<file path="config.mk">
export PLATFORM = asap7
export DESIGN_NAME = fetch_ctrl
export DESIGN_NICKNAME = d
export VERILOG_FILES = /design/src/rtl/hivek_pkg.sv /design/src/rtl/fetch_ctrl.sv
export SDC_FILE = /design/constraint.sdc
export NUM_CORES = 1
export LEC_CHECK = 0
export BUFFER_PORTS_ARGS = -buffer_cell BUFx4_ASAP7_75t_R
export CORE_UTILIZATION = 50
export CORNER = TC
export DETAILED_ROUTE_END_ITERATION = 12
export GPL_ROUTABILITY_DRIVEN = 0
export GPL_TIMING_DRIVEN = 0
export HOLD_SLACK_MARGIN = 12.0
export PLACE_DENSITY = 0.86
export SKIP_CTS_REPAIR_TIMING = 1
export SLEW_MARGIN = 40
export SYNTH_ARGS = -nofsm -noshare
export SYNTH_HDL_FRONTEND = slang
export SYNTH_SLANG_ARGS = --single-unit
</file>
<file path="constraint.sdc">
# times in ps, capacitances in fF
create_clock -name clock -period 650 [get_ports clock]
set_input_delay 32.5 -clock clock [delete_from_list [all_inputs] [get_ports clock]]
set_output_delay 32.5 -clock clock [all_outputs]
set_load 10 [all_outputs]
</file>
<file path="src/rtl/hivek_pkg.sv">
// Shared hivek definitions: machine widths and
// the fetch controller state encoding.
package hivek_pkg;

   localparam int XLEN        = 64;
   localparam int ILEN        = 32;
   localparam int INSTR_BYTES = 4;

   typedef enum logic {
      RUN  = 1'b0,
      LOAD = 1'b1
   } fetch_state_t;

   // Clear the byte offset so every address is word aligned.
   function automatic logic [XLEN-1:0] word_align(
      input logic [XLEN-1:0] addr
   );
      return {addr[XLEN-1:2], 2'b00};
   endfunction

endpackage

</file>
<file path="src/rtl/fetch_ctrl.sv">
// Instruction fetch controller: streams words from a synchronous
// memory, handles stall/branch, and yields memory to a loader.
module fetch_ctrl
   import hivek_pkg::*;
#(
   parameter logic [XLEN-1:0] RESET_PC = 64'h0
) (
   input  logic            clock,
   input  logic            reset,
   input  logic            stall,
   input  logic            tb,
   input  logic [XLEN-1:0] b_addr,
   input  logic            ld_req,
   input  logic [XLEN-1:0] ld_addr,
   input  logic [ILEN-1:0] ld_data,
   output logic            ld_gnt,
   output logic [XLEN-1:0] mem_addr,
   output logic            mem_wren,
   output logic [ILEN-1:0] mem_wdata,
   input  logic [ILEN-1:0] mem_rdata,
   output logic [XLEN-1:0] pc_o,
   output logic [ILEN-1:0] instr_o,
   output logic            instr_valid
);

   localparam logic [XLEN-1:0] STEP = XLEN'(INSTR_BYTES);

   fetch_state_t    state;
   fetch_state_t    state_n;
   logic [XLEN-1:0] fpc;
   logic [XLEN-1:0] fpc_n;
   logic [XLEN-1:0] pc_n;
   logic            valid_n;
   logic [XLEN-1:0] b_al;
   logic [XLEN-1:0] ld_al;

   assign b_al      = word_align(b_addr);
   assign ld_al     = word_align(ld_addr);
   assign mem_wdata = ld_data;
   assign instr_o   = instr_valid ? mem_rdata : '0;

   // Next-state and memory-port arbitration.
   always_comb begin
      state_n  = state;
      fpc_n    = fpc;
      pc_n     = pc_o;
      valid_n  = instr_valid;
      ld_gnt   = 1'b0;
      mem_wren = 1'b0;
      mem_addr = fpc;
      unique case (state)
         RUN: begin
            // A stalled fetch re-reads pc_o so instr_o stays stable.
            mem_addr = tb ? b_al : (stall ? pc_o : fpc);
            if (ld_req) begin
               state_n = LOAD;
               valid_n = 1'b0;
            end else if (tb) begin
               fpc_n   = b_al + STEP;
               pc_n    = b_al;
               valid_n = 1'b1;
            end else if (!stall) begin
               fpc_n   = fpc + STEP;
               pc_n    = fpc;
               valid_n = 1'b1;
            end
         end
         LOAD: begin
            ld_gnt   = 1'b1;
            mem_addr = ld_al;
            mem_wren = ld_req;
            valid_n  = 1'b0;
            if (!ld_req) begin
               state_n = RUN;
               fpc_n   = RESET_PC;
            end
         end
      endcase
   end

   // State, fetch pointer and output register update.
   always_ff @(posedge clock) begin
      if (reset) begin
         state       <= RUN;
         fpc         <= RESET_PC;
         pc_o        <= '0;
         instr_valid <= 1'b0;
      end else begin
         state       <= state_n;
         fpc         <= fpc_n;
         pc_o        <= pc_n;
         instr_valid <= valid_n;
      end
   end

endmodule

</file>
# [Word level (Yosys, flattened, before mapping)]
# Index checks and enable logic that the tools add are counted.
[word_totals] output_inout_bits=195 ff_bits=130 memories=0 rom_bits=0 latch_bits=0 mem_bits_rw=0 wordCells=30
[classes] n_bitwise=2 n_eq_ne=4 muxes=16 shift=0 mul=0 div=0 addsub=2 reduce_logical=2 magnitude_cmp=0
[op_table] op="$mux W64" n=6
[op_table] op="$pmux W64 S2" n=2
[op_table] op="$add A64 B3 Y64 const B" n=2
[op_table] op="$mux W32" n=1
[op_table] op="$mux W1" n=6
[op_table] op="$ne A2 B2 Y1 const B" n=2
[op_table] op="$ne A4 B4 Y1 const B" n=1
[op_table] op="$ne A3 B3 Y1 const B" n=1
[op_table] op="$reduce_and A3 Y1" n=1
[op_table] op="$not A1 Y1" n=2
[op_table] op="$pmux W1 S2" n=1
[op_table] op="$reduce_and A2 Y1" n=1

# [Logic depth before layout (Yosys ltp)]
# Gate-level depths: netlist of the first run.
[logic_depth] ltp_word=5 mapped_depth=11 ltp_nobuf=6

# [Worst setup path after synthesis of the first run]
# Ideal clock, no wire load.
[synth_path] path_kind="input to output" start="input port tb" end="output port mem_addr[30]" cell_stages=10 setup_slack_ps=296.9 t_arrival_ps=320.6 path_buffers=7 t_required_ps=617.5 path_cell_list="BUFx6f BUFx12f BUFx4f BUFx4f BUFx2 BUFx2 BUFx2 AOI21x1 NAND2x1 OA21x2"
[synth_via] elab_chain_cells=2
[synth_lines] element="from (decl)" line_no="fetch_ctrl.sv:11" text="input logic tb,"
[synth_lines] element="$mux W64"
[synth_lines] element="$pmux W64 S2" line_no="fetch_ctrl.sv:51" text="unique case (state)"
[synth_lines] element="to (decl)" line_no="fetch_ctrl.sv:17" text="output logic [XLEN-1:0] mem_addr,"
# Every way passes these cells.

# [Worst setup path after layout of the first run]
[layout_path] start="input port tb" end="output port mem_addr[52]"
# Same word-level chain as after synthesis.

==> flow_metrics.py, run 1 <==
metrics = {
    "cells_and_area": {
        "mostFrequentLayoutCell": "BUFx4",
        "finalNetCount": 1982,
        "mostFrequentLayoutCells": "355 x BUFx4, 205 x NAND2x1, 142 x AND2x2, 136 x OA21x2, 128 x DFFHQNx1",
        "fillers": 1692,
        "layout-drive-gt1-share_pct": 53.1,
        "antennaDiodeCount": 0,
        "syn2layout_area_growth_pct": 29.7,
    },
    "setup_path": {
        "critPathCapture": "mem_addr[52]",
        "worstPathMaxFanout": 10,
        "required_ps": 618,
        "r2r-start": "fpc[2]",
        "critPathKind": "input pin to output port",
        "r2r_setup_slack_ps": 267,
        "rr_worst_depth": 7,
        "worstSetupStartpointType": "input pin",
        "startpoint": "tb",
        "critPathCaptureType": "output port",
        "crit_chain": "BUFx6f -> BUFx12f -> BUFx4f -> BUFx4f -> BUFx2 -> BUFx2 -> BUFx2 -> AOI21x1 -> NAND2x1 -> OA21x2 -> BUFx4",
        "crit_slowest_cell": "BUFx2",
        "cp_common_cell": "BUFx2",
        "r2r-end": "fpc[34]",
        "critPathArrivalTime_ps": 416,
        "max_stage_delay_ps": 53,
    },
    "clock_network": {
        "path_clk_slew_ps": 17,
        "cts_sinks": 128,
        "clock_latency_ps": 88,
        "cts_htree_levels": 4,
        "cts_tree": "done",
        "root_buffer": "BUFx4",
        "cts_max_path_buffers": 2,
        "cts_inserted_buffers": 17,
    },
    "global_route": {
        "grt_pass1_wl_mm": 8.17,
        "grt_overflow_total": 0,
        "first_global_vias": 14642,
        "grt_usage_pct": 17.2,
        "grt_max_degree": 17,
    },
    "timing": {
        "hold_viol_final": 0,
        "relSlewSlack_pct": 72.0,
        "post-route-period-util_pct": 69.0,
        "finalSetupViolCount": 0,
        "worstMarginPinSlew_ps": 89.6,
        "slew_violations": 0,
        "rsz0062_at_grt": "no",
        "final.setup.tns_ps": 0,
        "fin_skew_ps": 6.16,
        "layout_setup_ws_ps": 202,
        "finalCriticalPeriod_ps": 448,
        "fmax_mhz": 2230,
    },
    "synth": {
        "syn-num-nets": 1600,
        "syn-cell-area_um2": 156,
        "ys_async_sr_fraction_pct": 0,
        "syn_area_per_cell_um2": 0.111,
        "ys_ff_latch": 128,
        "synth.top_cell.area_share_pct": 23.9,
        "yosysSeqAreaShare_pct": 23.9,
        "synth_top_cell_by_area": "DFFHQNx1",
        "synth_flop_cell": "DFFHQNx1",
        "synth_area_leaders": "DFFHQNx1 24%, NAND2x1 11%, OA21x2 8.9%",
        "syn_inst": 1403,
        "synth.distinct_cells": 37,
        "ys.warnings.count": 1,
    },
    "route": {
        "post_drt_via_cell_ratio": 8.28,
        "drtIter0Drc": 394,
        "avgRoutedWirePerCell_um": 2.94,
        "drt_wl_total_mm": 5.67,
        "m2_length_mm": 1.62,
        "via_count": 15962,
        "ant_nets": 0,
        "drc_errors": 0,
        "route.m3.wl_mm": 2.61,
        "firstDrtPassIters": 4,
        "wl_m4_mm": 1.05,
    },
    "power": {
        "p_per_area_nw_per_um2": 4400,
        "irDropWorstVdd_uv": 1920,
        "p_leak_nw": 190,
    },
    "min_path": {
        "worst_hold_path_type": "input pin to flip-flop",
        "hp-start": "b_addr[30]",
    },
    "floorplanning": {
        "die_height_um": 19.7,
        "core_um2": 309,
        "fp.dieArea_um2": 387,
        "initial_core_util_pct": 50.6,
        "io_pins": 392,
        "die_x_um": 19.7,
        "rows": 65,
    },
    "placed_design": {
        "portBuffers": 354,
        "place_ws_ps": 217,
        "hpwl_mm": 4.50,
    },
    "status": {
        "status": "completed",
    },
    "flow_run": {
        "cap_violations": 0,
    },
}
layout make-up:
type / count / area (um2) / share of cell area (%)
Multi-Input combinational cell: 1024 / 104 / 51.1
Inverter: 122 / 5.34 / 2.63
Clock buffer: 24 / 5.10 / 2.52
Sequential cell: 128 / 37.3 / 18.4
Clock inverter: 8 / 0.729 / 0.360
Timing Repair Buffer: 363 / 36.8 / 18.2
Tap cell: 130 / 3.79 / 1.87
Buffer: 129 / 10.0 / 4.96
worst max-delay path: cells and delay by family:
kind	cells	cell delay, ps
buffers and inverters	8	295
AOI/OAI and AO/OA	2	54
and+or+nand+nor	1	17
cell usage after synthesis, types with 2 or more instances:
cell,count
AO221x1,8
AO21x1,91
AOI22x1,9
AOI21x1,13
AND3x1,27
NOR3x1,8
BUFx2,117
OAI21x1,26
AO222x2,3
NAND2x1,205
OA21x2,136
OR3x1,47
BUFx4f,2
XOR2x2,2
DFFHQNx1,128
OA211x2,87
AO33x2,3
NAND3x1,23
BUFx3,7
AO22x1,7
AND2x2,142
AO32x1,40
AND4x1,21
AND5x1,11
OA222x2,7
INVx1,122
AO31x2,5
AOI211x1,3
OR2x2,40
OR4x1,10
NOR2x1,40
BUFx12f,2
OAI22x1,3
XNOR2x2,5
metrics by stage:
step	cells	instance area [um2]	utilization, %	power [mW]	hold WS, ps
2_1_floorplan	1403	156	-	0.512	39.5
3_3_place_gp	1887	196	63.5	0.613	61.0
3_5_place_dp	1887	196	63.5	0.615	60.6
4_1_cts	1919	202	65.4	0.886	-21.6
5_1_grt	1928	203	65.6	0.904	14.0
6_report	1928	203	65.6	0.891	15.4
cells by family (layout without fill, tap and decap cells):
| family | Yosys count | after routing | share of synthesized area, % |
|---|---|---|---|
| AOI/OAI and AO/OA | 442 | 442 | 31.4 |
| xor gates and xnor gates | 7 | 7 | 0.718 |
| buffers and inverters | 251 | 646 | 9.84 |
| DFF | 128 | 128 | 23.9 |
| and+or+nand+nor | 575 | 575 | 34.2 |
where the power goes:
group	total (mW)	internal (mW)	leakage (nW)	switching, mW
logic	0.350	0.144	153	0.205
clock network	0.280	0.170	8.53	0.110
registers	0.262	0.251	28.6	0.0112
total	0.891	0.565	190	0.326
worst min path at each step:
stage / endpoint / cells after the start
global placement: pc_o[0] / 2
global route: pc_o[30] / 4
finish: pc_o[30] / 4
CTS: state / 2
detailed placement: pc_o[0] / 2
floorplan: state / 1
metal layers:
metal  vias to the layer above  track usage, %  part of all wire [%]
M1                        5628               -                     -
M3                        1873            34.5                    46
M4                         427            8.45                    19
M5                          18            6.28                   6.7
M2                        8014            34.9                    29
M7                           -          0.0586                 0.035
M6                           2               0                  0.18
flip-flops by register name, summed over array words and instances, names as in the netlist:
register	cells
fpc	62
instr_valid	1
pc_o	64
state	1
No activity file was read; power rests on OpenSTA's default activity.
==> inputs of run 2 (changes only) <==
--- a/config.mk
+++ b/config.mk
@@ -6,7 +6,7 @@
 export NUM_CORES = 1
 export LEC_CHECK = 0
 export BUFFER_PORTS_ARGS = -buffer_cell BUFx4_ASAP7_75t_R
-export CORE_UTILIZATION = 50
+export CORE_UTILIZATION = 48
 export CORNER = TC
 export DETAILED_ROUTE_END_ITERATION = 12
 export GPL_ROUTABILITY_DRIVEN = 0
==> constraint.sdc (replaced) <==
# times in ps, capacitances in fF
create_clock -name clock -period 390 [get_ports clock]
set_input_delay 19.5 -clock clock [delete_from_list [all_inputs] [get_ports clock]]
set_output_delay 19.5 -clock clock [all_outputs]
set_load 10 [all_outputs]
==> run 2 against run 1 <==
Effect of this change:
- non-clock buffer count increased by 21
- critical path depth decreased by 4
- clock power increased by 50%
- sequential power increased by 67%
- core utilization decreased by 2.1 points
- first-iteration DRC count increased by 34%
- wire length increased by 1.7%
- largest cell class unchanged
==> flow_metrics.py, run 2 (synthesized netlist as in run 1, its figures left out) <==
metrics = {
    "power": {
        "p_per_area_nw_per_um2": 7100,
        "irDropWorstVdd_uv": 2890,
        "power_mw": 1.44,
        "p_leak_nw": 191,
    },
    "cells_and_area": {
        "antennaDiodeCount": 0,
        "syn2layout_area_growth_pct": 30.2,
        "finalNetCount": 2003,
        "reg.largest.list": "pc_o: 64 flops, fpc: 62 flops",
        "top_register": "pc_o",
        "final_util_pct": 63.5,
        "mostFrequentLayoutCells": "355 x BUFx4, 205 x NAND2x1, 147 x BUFx2, 142 x AND2x2, 136 x OA21x2",
        "fin_cells": 1947,
        "layout-drive-gt1-share_pct": 53.6,
        "mostFrequentLayoutCell": "BUFx4",
        "largest_reg_flops": 64,
    },
    "global_route": {
        "grt_pass1_wl_mm": 8.24,
        "grt_overflow_total": 0,
        "use_m2_pct": 34.4,
        "grt_usage_pct": 16.6,
        "grt_use_m3_pct": 33.4,
        "grt_use_m4_pct": 7.58,
        "grt_max_degree": 17,
        "first_global_vias": 14474,
        "top_usage_layer": "M2",
    },
    "timing": {
        "fin_skew_ps": 6.56,
        "post-route-period-util_pct": 99.5,
        "final.setup.tns_ps": 0,
        "worstMarginPinSlew_ps": 106,
        "rsz0062_at_grt": "no",
        "finalSetupViolCount": 0,
        "finalCriticalPeriod_ps": 388,
        "slew_violations": 0,
        "fmax_mhz": 2580,
        "hold_viol_final": 0,
        "relSlewSlack_pct": 66.7,
        "whs_ps": 12.8,
    },
    "clock_network": {
        "cts_sinks": 128,
        "cts_inserted_buffers": 17,
        "cts_tree": "done",
        "root_buffer": "BUFx4",
        "cts_max_path_buffers": 2,
        "clock_latency_ps": 89,
        "cts_htree_levels": 4,
        "path_clk_slew_ps": 17,
    },
    "min_path": {
        "min_to": "fpc[24]",
        "hold_path_depth": 5,
        "hp-start": "b_addr[24]",
        "worst_hold_path_type": "input pin to flip-flop",
    },
    "route": {
        "via_count": 16119,
        "drtIter0Drc": 527,
        "drc_errors": 0,
        "ant_nets": 0,
        "avgRoutedWirePerCell_um": 2.96,
        "post_drt_via_cell_ratio": 8.28,
        "firstDrtPassIters": 6,
        "drt_wl_total_mm": 5.77,
    },
    "setup_path": {
        "crit_chain": "OR3x1 -> AO22x1 -> BUFx2 -> OR4x1 -> OR4x1 -> OA211x2 -> OA21x2",
        "required_ps": 470,
        "critPathArrivalTime_ps": 469,
        "worstPathMaxFanout": 9,
        "r2r-start": "fpc[3]",
        "worstSetupStartpointType": "flip-flop",
        "crit_slowest_cell": "DFFHQNx1",
        "cp_common_cell": "OR4x1",
        "max_stage_delay_ps": 69,
        "r2r-end": "fpc[34]",
        "rr_worst_depth": 7,
        "critPathCaptureType": "flip-flop",
        "r2r_setup_slack_ps": 2,
        "critPathKind": "flip-flop to flip-flop",
    },
    "floorplanning": {
        "die_height_um": 20.0,
        "rows": 66,
        "fp.dieArea_um2": 402,
        "io_pins": 392,
        "core_um2": 320,
        "initial_core_util_pct": 48.8,
        "die_x_um": 20.0,
    },
    "status": {
        "status": "completed",
    },
    "flow_run": {
        "cap_violations": 0,
    },
    "placed_design": {
        "portBuffers": 354,
        "place.detailed.instances": 1889,
        "hpwl_mm": 4.52,
    },
}
run 2: worst max-delay path: cells and delay by family, from the launching register on:
kind                   cells  cell delay (ps)
AO/OA/AOI/OAI              3              105
flip-flops                 1               69
AND/OR/NAND/NOR            3              173
buffers and inverters      1               32
run 2: per-layer routing:
metal / share of wire, % / vias up / wire (um)
M1: - / 5666 / -
M2: 29 / 8156 / 1690
M3: 47 / 1863 / 2690
M4: 18 / 417 / 1040
M5: 6.0 / 15 / 346
M6: 0.087 / 2 / 5
M7: 0 / - / 0
run 2: stage by stage:
step | instance area [um2] | setup WS [ps]
5_1_grt | 203 | 1.28
2_1_floorplan | 156 | 53.5
3_3_place_gp | 196 | -19.1
4_1_cts | 201 | -19.4
3_5_place_dp | 196 | -19.2
6_report | 203 | 1.88
run 2: worst max-delay path by stage:
stage / startpoint / to / slack (ps) / cells past startpoint
finish: fpc[3] / fpc[34] / 2 / 7
global route: tb / mem_addr[49] / 1 / 11
CTS: tb / mem_addr[52] / -19 / 11
detailed placement: tb / mem_addr[52] / -19 / 11
global placement: tb / mem_addr[52] / -19 / 11
floorplan: fpc[2] / fpc[34] / 53 / 7
run 2: power breakdown:
part           internal [mW]  switching [mW]  total (mW)
combinational          0.243           0.344       0.587
sequential             0.418          0.0183       0.437
clock                  0.254           0.167       0.421
total                  0.915           0.529        1.44
run 2: final cells by class:
cell class                 count  area [um2]
tap                          132        3.85
sequential                   128        37.3
timing repair buffer         386        38.5
clock buffer                  25        4.80
inverter                     122        5.34
multi-input combinational   1024         104
buffer                       127        9.93
clock inverter                 3       0.219
fill                        1720         117
==> inputs of run 3 (changes only) <==
--- a/config.mk
+++ b/config.mk
@@ -12,7 +12,8 @@
 export GPL_ROUTABILITY_DRIVEN = 0
 export GPL_TIMING_DRIVEN = 0
 export HOLD_SLACK_MARGIN = 12.0
-export PLACE_DENSITY = 0.86
+export PLACE_DENSITY = 0.79
+export RECOVER_POWER = 100
 export SKIP_CTS_REPAIR_TIMING = 1
 export SLEW_MARGIN = 40
 export SYNTH_ARGS = -nofsm -noshare
==> run 3 against run 2 <==
Effect of this change:
- the run now ends with negative setup slack unresolved
- core utilization down 1.4 points
- non-clock buffer count shrank 1
- clock skew fell by 0.15 ps
- global-route usage grew 0.17 points
- final area down 2.3%
- clock-buffer cell count increased by 1
- total power is 0.72% higher
- final cell count grew 0.10%
- first-iteration DRC count down 0.57%
- sequential share of layout area grew 0.43 points
- register-to-register slack about the same
==> flow_metrics.py, run 3 (synthesized netlist as in run 1, its figures left out) <==
metrics = {
    "timing": {
        "finalCriticalPeriod_ps": 391,
        "relSlewSlack_pct": 65.1,
        "whs_ps": 13.7,
        "fin_skew_ps": 6.41,
        "finalSetupViolCount": 1,
        "final.setup.tns_ps": -1.02,
        "hold_viol_final": 0,
        "rsz0062_at_grt": "no",
        "fmax_mhz": 2560,
        "post-route-period-util_pct": 100,
        "layout_setup_ws_ps": -1.02,
        "slew_violations": 0,
        "worstMarginPinSlew_ps": 112,
    },
    "placed_design": {
        "portBuffers": 354,
        "place.detailed.instances": 1889,
        "place_ws_ps": -23.2,
        "hpwl_mm": 4.59,
        "postPlaceCellArea_um2": 196,
    },
    "route": {
        "drtIter0Drc": 524,
        "post_drt_via_cell_ratio": 8.22,
        "route.m3.wl_mm": 2.75,
        "firstDrtPassIters": 4,
        "drc_errors": 0,
        "drt_wl_total_mm": 5.81,
        "via_count": 16014,
        "wl_m4_um": 880,
        "ant_nets": 0,
        "m2_length_mm": 1.84,
        "avgRoutedWirePerCell_um": 2.98,
    },
    "cells_and_area": {
        "final_util_pct": 62.0,
        "mostFrequentLayoutCell": "BUFx2",
        "finalNetCount": 2002,
        "antennaDiodeCount": 0,
        "fin_cells": 1949,
        "reg.largest.list": "pc_o: 64 flops, fpc: 62 flops",
        "largest_reg_flops": 64,
        "fillers": 1889,
        "syn2layout_area_growth_pct": 27.2,
        "final_cell_area_um2": 199,
        "top_register": "pc_o",
        "mostFrequentLayoutCells": "325 x BUFx2, 205 x NAND2x1, 179 x BUFx4, 142 x AND2x2, 136 x OA21x2",
        "layout-drive-gt1-share_pct": 53.6,
    },
    "floorplanning": {
        "die_height_um": 20.0,
        "initial_core_util_pct": 48.8,
        "core_um2": 320,
        "io_pins": 392,
        "rows": 66,
        "fp.dieArea_um2": 402,
        "die_x_um": 20.0,
    },
    "power": {
        "p_leak_nw": 180,
        "irDropWorstVdd_uv": 2910,
        "p_per_area_nw_per_um2": 7320,
        "power_mw": 1.46,
    },
    "global_route": {
        "grt_max_degree": 17,
        "grt_usage_pct": 16.8,
        "first_global_vias": 14379,
        "grt_pass1_wl_mm": 8.28,
        "grt_overflow_total": 0,
    },
    "setup_path": {
        "required_ps": 371,
        "r2r_setup_slack_ps": 3,
        "critPathCaptureType": "output port",
        "crit_slowest_cell": "BUFx2",
        "crit_chain": "BUFx6f -> BUFx2 -> BUFx3 -> BUFx2 -> BUFx2 -> NAND2x1 -> OA21x2 -> NAND2x1 -> OA21x2 -> BUFx4",
        "critPathArrivalTime_ps": 372,
        "critPathBufInv": 6,
        "r2r-start": "fpc[3]",
        "cp_common_cell": "BUFx2",
        "worstPathMaxFanout": 10,
        "critPathKind": "input pin to output port",
        "crit_family": "buffers and inverters",
        "rr_worst_depth": 8,
        "worstSetupStartpointType": "input pin",
        "path_depth": 10,
        "max_stage_delay_ps": 55,
        "startpoint": "tb",
    },
    "clock_network": {
        "root_buffer": "BUFx4",
        "cts_htree_levels": 4,
        "cts_tree": "done",
        "cts_sinks": 128,
        "cts_inserted_buffers": 17,
        "path_clk_slew_ps": 16,
        "clock_latency_ps": 88,
        "cts_max_path_buffers": 2,
    },
    "flow_run": {
        "cap_violations": 0,
    },
    "min_path": {
        "hp-start": "b_addr[53]",
        "hold_path_depth": 5,
        "worst_hold_path_type": "input pin to flip-flop",
    },
    "status": {
        "status": "complete, but fails checks",
        "violations": "negative setup slack",
    },
}
[run 3: final timing paths]
check	to
max	mem_addr[45]
min	fpc[53]
max reg2reg	fpc[35]
min reg2reg	pc_o[1]
[run 3: area by class of cell]
type	instances	area, um2	area share [%]
Multi-Input combinational cell	1024	104	52.1
Sequential cell	128	37.3	18.8
Timing Repair Buffer	385	33.3	16.7
Buffer	127	9.90	4.98
Inverter	122	5.34	2.68
Clock buffer	26	5.19	2.61
Tap cell	132	3.85	1.94
Clock inverter	5	0.423	0.213
[run 3: worst min-delay path: stages]
cell	delay, ps
BUFx4	22
NAND2x1	14
OAI21x1	16
AO31x2	16
AO32x1	24
[run 3: per-layer routing]
layer	up-vias	track usage [%]	share of wire, %
M1	5667	-	-
M2	8302	35.4	32
M3	1664	33.9	47
M4	371	6.60	15
M5	10	6.01	5.7
M6	0	0	0.16
M7	-	0	0
[run 3: where the power goes]
group          leakage (nW)  internal [mW]  switching [mW]  total, mW
registers              28.6          0.418          0.0183      0.436
logic                   143          0.219           0.344      0.563
clock network          8.21          0.280           0.176      0.456
